## src/rtl/cordic_iter_sched.sv

```systemverilog
// cordic_iter_sched: round-robin scheduler sharing one folded CORDIC datapath
// between two requesters. It drives load/iterate/shift/direction controls for
// N_PE micro-rotations, then presents the tagged result until it is consumed.
// This block contains no arithmetic; the x/y/z registers live in the datapath.
module cordic_iter_sched #(
    parameter int N_PE   = 13,
    parameter int ITER_W = 4
) (
    input  logic              i_clk,
    input  logic              i_rst,
    input  logic [1:0]        i_req_valid,
    output logic [1:0]        o_req_ready,
    input  logic [1:0]        i_req_mode,
    output logic              o_load,
    output logic              o_sel,
    output logic              o_iter_en,
    output logic [ITER_W-1:0] o_shift,
    output logic              o_dir,
    input  logic              i_z_sign,
    input  logic              i_y_sign,
    output logic              o_res_valid,
    output logic              o_res_id,
    input  logic              i_res_ready,
    output logic              o_busy
);

    typedef enum logic [1:0] {
        IDLE = 2'd0,
        ITER = 2'd1,
        DONE = 2'd2
    } state_t;

    // Counter value of the final micro-rotation.
    localparam logic [ITER_W-1:0] LAST_ITER = ITER_W'(N_PE - 1);

    state_t              state;
    logic [ITER_W-1:0]   counter;
    logic                owner;
    logic                mode;
    logic                last;
    logic                iter_en;
    logic                res_valid;
    logic                res_id;
    logic                busy;

    logic                grant;
    logic                grant_valid;

    // Round-robin grant, only offered in IDLE; gated by reset so nothing is
    // accepted while the block is being reset.
    always_comb begin
        grant       = 1'b0;
        grant_valid = 1'b0;
        if (state == IDLE && !i_rst) begin
            case (i_req_valid)
                2'b01: begin
                    grant       = 1'b0;
                    grant_valid = 1'b1;
                end
                2'b10: begin
                    grant       = 1'b1;
                    grant_valid = 1'b1;
                end
                2'b11: begin
                    grant       = ~last;
                    grant_valid = 1'b1;
                end
                default: begin
                    grant       = 1'b0;
                    grant_valid = 1'b0;
                end
            endcase
        end
    end

    // Handshake and mux controls are combinational so a request is accepted in
    // the same cycle it is presented; the mux keeps the owner selected otherwise.
    always_comb begin
        o_req_ready = 2'b00;
        if (grant_valid) begin
            o_req_ready = grant ? 2'b10 : 2'b01;
        end
        o_load = grant_valid;
        o_sel  = grant_valid ? grant : owner;
    end

    // Rotation steers z toward zero, vectoring steers y toward zero; the sign
    // inputs change every iteration so direction cannot be registered.
    always_comb begin
        o_dir = 1'b0;
        if (iter_en) begin
            o_dir = mode ? i_y_sign : ~i_z_sign;
        end
    end

    assign o_iter_en   = iter_en;
    assign o_shift     = counter;
    assign o_res_valid = res_valid;
    assign o_res_id    = res_id;
    assign o_busy      = busy;

    // Scheduler FSM; status outputs are registered alongside the state, and the
    // counter is cleared on leaving ITER so the shift index reads 0 elsewhere.
    always_ff @(posedge i_clk or posedge i_rst) begin
        if (i_rst) begin
            state     <= IDLE;
            counter   <= '0;
            owner     <= 1'b0;
            mode      <= 1'b0;
            last      <= 1'b1;
            iter_en   <= 1'b0;
            res_valid <= 1'b0;
            res_id    <= 1'b0;
            busy      <= 1'b0;
        end else begin
            case (state)
                IDLE: begin
                    if (grant_valid) begin
                        owner   <= grant;
                        mode    <= i_req_mode[grant];
                        last    <= grant;
                        counter <= '0;
                        iter_en <= 1'b1;
                        busy    <= 1'b1;
                        state   <= ITER;
                    end
                end
                ITER: begin
                    if (counter == LAST_ITER) begin
                        counter   <= '0;
                        iter_en   <= 1'b0;
                        res_valid <= 1'b1;
                        res_id    <= owner;
                        state     <= DONE;
                    end else begin
                        counter <= counter + 1'b1;
                    end
                end
                DONE: begin
                    if (i_res_ready) begin
                        res_valid <= 1'b0;
                        res_id    <= 1'b0;
                        busy      <= 1'b0;
                        state     <= IDLE;
                    end
                end
                default: begin
                    counter   <= '0;
                    iter_en   <= 1'b0;
                    res_valid <= 1'b0;
                    res_id    <= 1'b0;
                    busy      <= 1'b0;
                    state     <= IDLE;
                end
            endcase
        end
    end

endmodule

```

## config.mk

```make
export PLATFORM = asap7
export DESIGN_NAME = cordic_iter_sched
export DESIGN_NICKNAME = d
export VERILOG_FILES = /design/src/rtl/cordic_iter_sched.sv
export SDC_FILE = /design/constraint.sdc
export NUM_CORES = 1
export LEC_CHECK = 0
export BUFFER_PORTS_ARGS = -buffer_cell BUFx2_ASAP7_75t_R
export CORE_UTILIZATION = 56
export CORNER = TC
export DETAILED_ROUTE_END_ITERATION = 16
export PLACE_DENSITY_LB_ADDON = 0.08
export SKIP_CTS_REPAIR_TIMING = 1
export SLEW_MARGIN = 0
export SYNTH_ARGS = -nofsm -noshare
export SYNTH_HDL_FRONTEND = slang
export SYNTH_SLANG_ARGS = --single-unit
```

## constraint.sdc

```tcl
# times in ps, capacitances in fF
create_clock -name i_clk -period 455 [get_ports i_clk]
set_clock_uncertainty 20 [all_clocks]
set_input_delay 45.5 -clock i_clk [delete_from_list [all_inputs] [get_ports i_clk]]
set_output_delay 45.5 -clock i_clk [all_outputs]
set_load 0.5 [all_outputs]
```

Word-level counts from Yosys, hierarchy flattened:

Index checks and enable logic that the tools add are counted.

* bits in latches: 0
* logic and storage cells: 62
* input bits: 9
* memories: 0
* memory bits (writable): 0
* register bits: 13
* memory bits (read-only): 0

* mux-type cells: 27
* multipliers: 0
* add/subtract/negate cells: 1
* reduce and logical (&&, ||, !) cells: 10
* bitwise operators: 5
* div/mod/pow operators: 0
* magnitude comparators: 1
* shift-type cells: 0
* equality and inequality tests: 9

Operators by type and width (number)
* 1-bit two-way mux: 13
* 1-bit one-hot mux with 3 select lines: 4
* 4-bit one-hot mux with 3 select lines: 1
* 3-bit AND reduction: 4
* 2-bit two-way mux: 5
* 4-bit two-way mux: 2
* 2-bit equality test, second input constant: 3
* 2-bit inequality test, second input constant: 3
* 2-bit one-hot mux with 3 select lines: 1
* 1-bit NOT: 5
* 4-bit by 1-bit adder with 4-bit output, second input constant: 1
* 2-bit by 1-bit equality test with 1-bit output, second input constant: 2
* 4-bit equality test, second input constant: 1
* 2-bit AND reduction: 2
* 3-bit OR reduction: 1
* 2-bit zero test: 1
* 1-bit by 2-bit < comparator with 1-bit output, second input constant: 1
* 1-bit one-hot mux with 2 select lines: 1
* 1-bit logical AND: 1
* 1-bit zero test: 1

Logic depth before layout (Yosys ltp):

* depth after elaboration: 6
* gate-level depth with buffers: 5
* mapped depth without buffers: 5

Least setup slack after synthesis:

Ideal clock, no wire load.

* path kind: register to register
* start: reg counter[0] (netlist: o_shift[0])
* end: reg state[1]
* required time: 411.0 ps
* cell stages (with the launch flop): 5
* path slack: 224.4 ps
* arrival: 186.5 ps
* setup time: 24.0 ps
* cell sequence: DFFASRHQNx1 -> INVx4 -> OR4x2 -> AO21x2 -> OAI21x1

* longest elaborated chain between the ends: 3

RTL lines
* start, declared: RTL line 37 `logic [ITER_W-1:0] counter;`
* start signal, assigned: RTL line 136 `counter <= counter + 1'b1;`
* 4-bit equality test: RTL line 129 `if (counter == LAST_ITER) begin`
* 2-bit inequality test (no source line)
* 3-bit AND reduction (no source line)
* end signal, assigned: RTL line 125 `state <= ITER;`
* end signal, assigned: RTL line 134 `state <= DONE;`
* end signal, assigned: RTL line 144 `state <= IDLE;`
* end, declared: RTL line 36 `state_t state;`

Every way passes these cells.
A chain may end at the register's enable or synchronous reset.

Final worst setup path:

* start: reg state[1]
* end: out o_sel

* longest elaborated chain between the ends: 4

RTL lines
* start signal, assigned: RTL line 106 `state <= IDLE;`
* start signal, assigned: RTL line 125
* start signal, assigned: RTL line 134
* 2-bit zero test *: RTL line 54 `if (state == IDLE && !i_rst) begin`
* 1-bit logical AND *: RTL line 54
* 1-bit two-way mux: RTL line 54
* 1-bit two-way mux *
* end, declared: RTL line 15 `output logic o_sel,`

Mark *: on every way between the ends. The rest lies on a longest branch, timed or not.

==> results.py <==
metrics = {
    "run_status": {
        "status": "complete, no violations",
    },
    "pwr": {
        "switching_share": 0.378,
        "powerDensity_mw_per_mm2": 13300,
        "internal_power_mw": 0.114,
        "irDropWorstVdd_mv": 4.17,
        "netSwitchingPower_mw": 0.0692,
        "total_power_mw": 0.183,
        "pwr-share-seq": 0.396,
        "combPwrFrac": 0.497,
        "clkPwrFrac": 0.107,
        "static-leakage-power_nw": 9.09,
    },
    "routing": {
        "via_per_inst": 5.79,
        "wl_m4_um": 14,
        "drc": 0,
        "drtIter0Drc": 13,
        "dr_wl_m3_um": 87,
        "vias": 822,
        "ant_nets": 0,
        "routed_wl_um": 185,
        "firstDrtPassIters": 2,
        "drt-wirelength-per-cell_um": 1.30,
        "routed.top_layer": "M5",
        "wl_m2_um": 67,
    },
    "timing": {
        "rsz0062_at_grt": "false",
        "max_freq_ghz": 3.22,
        "slew_headroom": 0.752,
        "worst_pin_slew_ps": 79.3,
        "setup_tns_ps": 0,
        "setup_viol": 0,
        "post-route-min-period_ps": 310,
        "slew_violations": 0,
        "timing.final.hold_violations": 0,
        "setup_ws_ps": 145,
        "period_share": 0.682,
    },
    "setup_path": {
        "reg2reg_from": "state[1]",
        "cp-start-kind": "flop",
        "crit_required_ps": 390,
        "worstSetupStartpoint": "state[1]",
        "r2r_cells": 4,
        "arrival_ps": 245,
        "endpoint": "o_sel",
        "critPathKind": "reg2out",
        "cp-end-kind": "output pin",
        "r2r_slack_ps": 212,
        "rr_endpoint": "o_shift[1]",
        "path_max_fanout": 11,
    },
    "clock_network": {
        "numCtsBuffers": 3,
        "cts_sinks": 13,
        "root_buffer": "BUFx2",
        "clkTransAtPathRegs_ps": 23,
        "tritoncts": "done",
        "clockBufferDepth": 2,
        "clock_latency_ps": 42,
        "htreeDepth": 1,
    },
    "finish": {
        "area_growth_pct": 27.4,
        "final_area_um2": 13.7,
        "antennaDiodeCount": 0,
        "finalNetCount": 122,
        "fill_cells": 79,
        "drive_gt1_frac": 0.402,
    },
    "yosys": {
        "synth_seq_cells": 13,
        "yosysUniqueCellTypes": 28,
        "synth_area_um2": 10.8,
        "syn_inst": 78,
        "avgSynthCellArea_um2": 0.138,
        "ys.warnings.count": 1,
        "yosysSeqAreaShare": 0.457,
    },
    "die": {
        "rows": 15,
        "die_w_um": 6.39,
        "die_y_um": 6.39,
        "coreArea_um2": 17.5,
        "io_pins": 22,
        "die_area_um2": 40.8,
        "start_util": 0.617,
    },
    "flow_run": {
        "cap_violations": 0,
    },
    "grt": {
        "grt_max_degree": 16,
        "grt_pass1_vias": 743,
        "gr-usage-all-layers": 0.0589,
        "grt-ovfl-total": 0,
        "grt_pass1_wl_um": 310,
    },
    "placement": {
        "post-place-ws_ps": 195,
        "io_buffer_count": 21,
        "place_area_um2": 13.4,
        "gp_congestion": 0.489,
        "dp_hpwl_um": 152,
    },
    "worst_hold_path": {
        "min_path_type": "in2reg",
    },
}
Yosys cell counts (all sizes together):
cell | count | area [um2]
INV | 15 | 0.758
TIEHI | 1 | 0.0437
AO21 | 12 | 1.08
OA211 | 3 | 0.350
AO221 | 2 | 0.292
OAI21 | 4 | 0.467
NOR2 | 3 | 0.262
NAND2 | 2 | 0.175
OR4 | 1 | 0.117
AOI21 | 2 | 0.233
OR3 | 1 | 0.0875
AND2 | 3 | 0.262
OR2 | 2 | 0.175
BUF | 4 | 0.335
OAI22 | 1 | 0.146
AND4 | 3 | 0.321
DFFASRHQN | 13 | 4.93
AO22 | 1 | 0.146
AO32 | 1 | 0.117
AND3 | 2 | 0.175
OA21 | 1 | 0.102
OA31 | 1 | 0.219
critical path, cell delays in order, from the launching register on:
cell,delay (ps)
DFFASRHQNx1,92
AND4x1,71
OAI21x1,17
BUFx2,22
kinds of logic (layout without fill, tap and decap cells):
family,count (synthesis),count (layout),share of synthesized area
AO/OA/AOI/OAI,28,28,0.292
flip-flops,13,13,0.457
AND/OR/NAND/NOR,17,17,0.146
other,1,13,0.00405
buffers and inverters,19,41,0.101
metal layers:
metal / vias up / track usage
M3: 59 / 0.107
M2: 424 / 0.126
M6: 0 / 0
M1: 319 / -
M5: 0 / 0.0396
M4: 20 / 0.0204
M7: - / 0
how the worst min path moves through the flow:
| stage | start | end | depth (start not counted) |
|---|---|---|---|
| 2_1_floorplan | i_rst | mode | 1 |
| 3_3_place_gp | last | last | 1 |
| 3_5_place_dp | last | last | 1 |
| 4_1_cts | i_rst | state[0] | 2 |
| 5_1_grt | i_req_mode[0] | mode | 2 |
| 6_report | i_req_mode[0] | mode | 2 |
metrics by stage:
step | util | hold slack, ps | instances
4_1_cts | 0.782 | -11.0 | 141
3_5_place_dp | 0.765 | 38.0 | 137
2_1_floorplan | - | 14.4 | 90
3_3_place_gp | 0.765 | 36.9 | 137
6_report | 0.786 | 5.49 | 142
5_1_grt | 0.786 | 4.53 | 142
flip-flops by register name, indices dropped and copies added (netlist names):
register and count:
last 1, mode 1, o_busy 1, o_iter_en 1, o_res_id 1, o_res_valid 1
o_shift 4, owner 1, state 2
final cells by class:
type / instances / area (um2) / share of cell area
clock buffers: 4 / 0.292 / 0.0212
inverters: 15 / 0.758 / 0.0551
multi-input cells: 45 / 4.72 / 0.344
flip-flops and latches: 13 / 4.93 / 0.358
well taps: 30 / 0.875 / 0.0636
tie cells: 13 / 0.569 / 0.0414
repair buffers: 22 / 1.60 / 0.117
power groups by stage:
stage | sequential [mW] | combinational [mW] | clock, mW
floorplan | 0.0686 | 0.0763 | 0
global placement | 0.0729 | 0.0903 | 0
detailed placement | 0.0735 | 0.0908 | 0
CTS | 0.0724 | 0.0914 | 0.0198
global route | 0.0739 | 0.0957 | 0.0209
finish | 0.0725 | 0.0911 | 0.0196
layout by cell type, fill, tap and decap left out:
master,synthesis,final
INVx4,1,1
INVx3,1,1
INVx1,11,11
AND4x2,1,1
AOI21x1,2,2
DFFASRHQNx1,13,13
TIEHIx1,1,13
BUFx2,1,26
OR3x1,1,1
AO22x2,1,1
OA31x2,1,1
INVx2,2,2
OR4x2,1,1
AND4x1,2,2
AO21x1,10,10
AO32x1,1,1
AO221x1,2,2
OAI22x1,1,1
AND3x1,2,2
OA21x2,1,1
OR2x2,2,2
AND2x2,3,3
OA211x2,3,3
NAND2x1,2,2
NOR2x1,3,3
OAI21x1,4,4
AO21x2,2,2
Note: power is estimated with default switching activity, not from simulation.
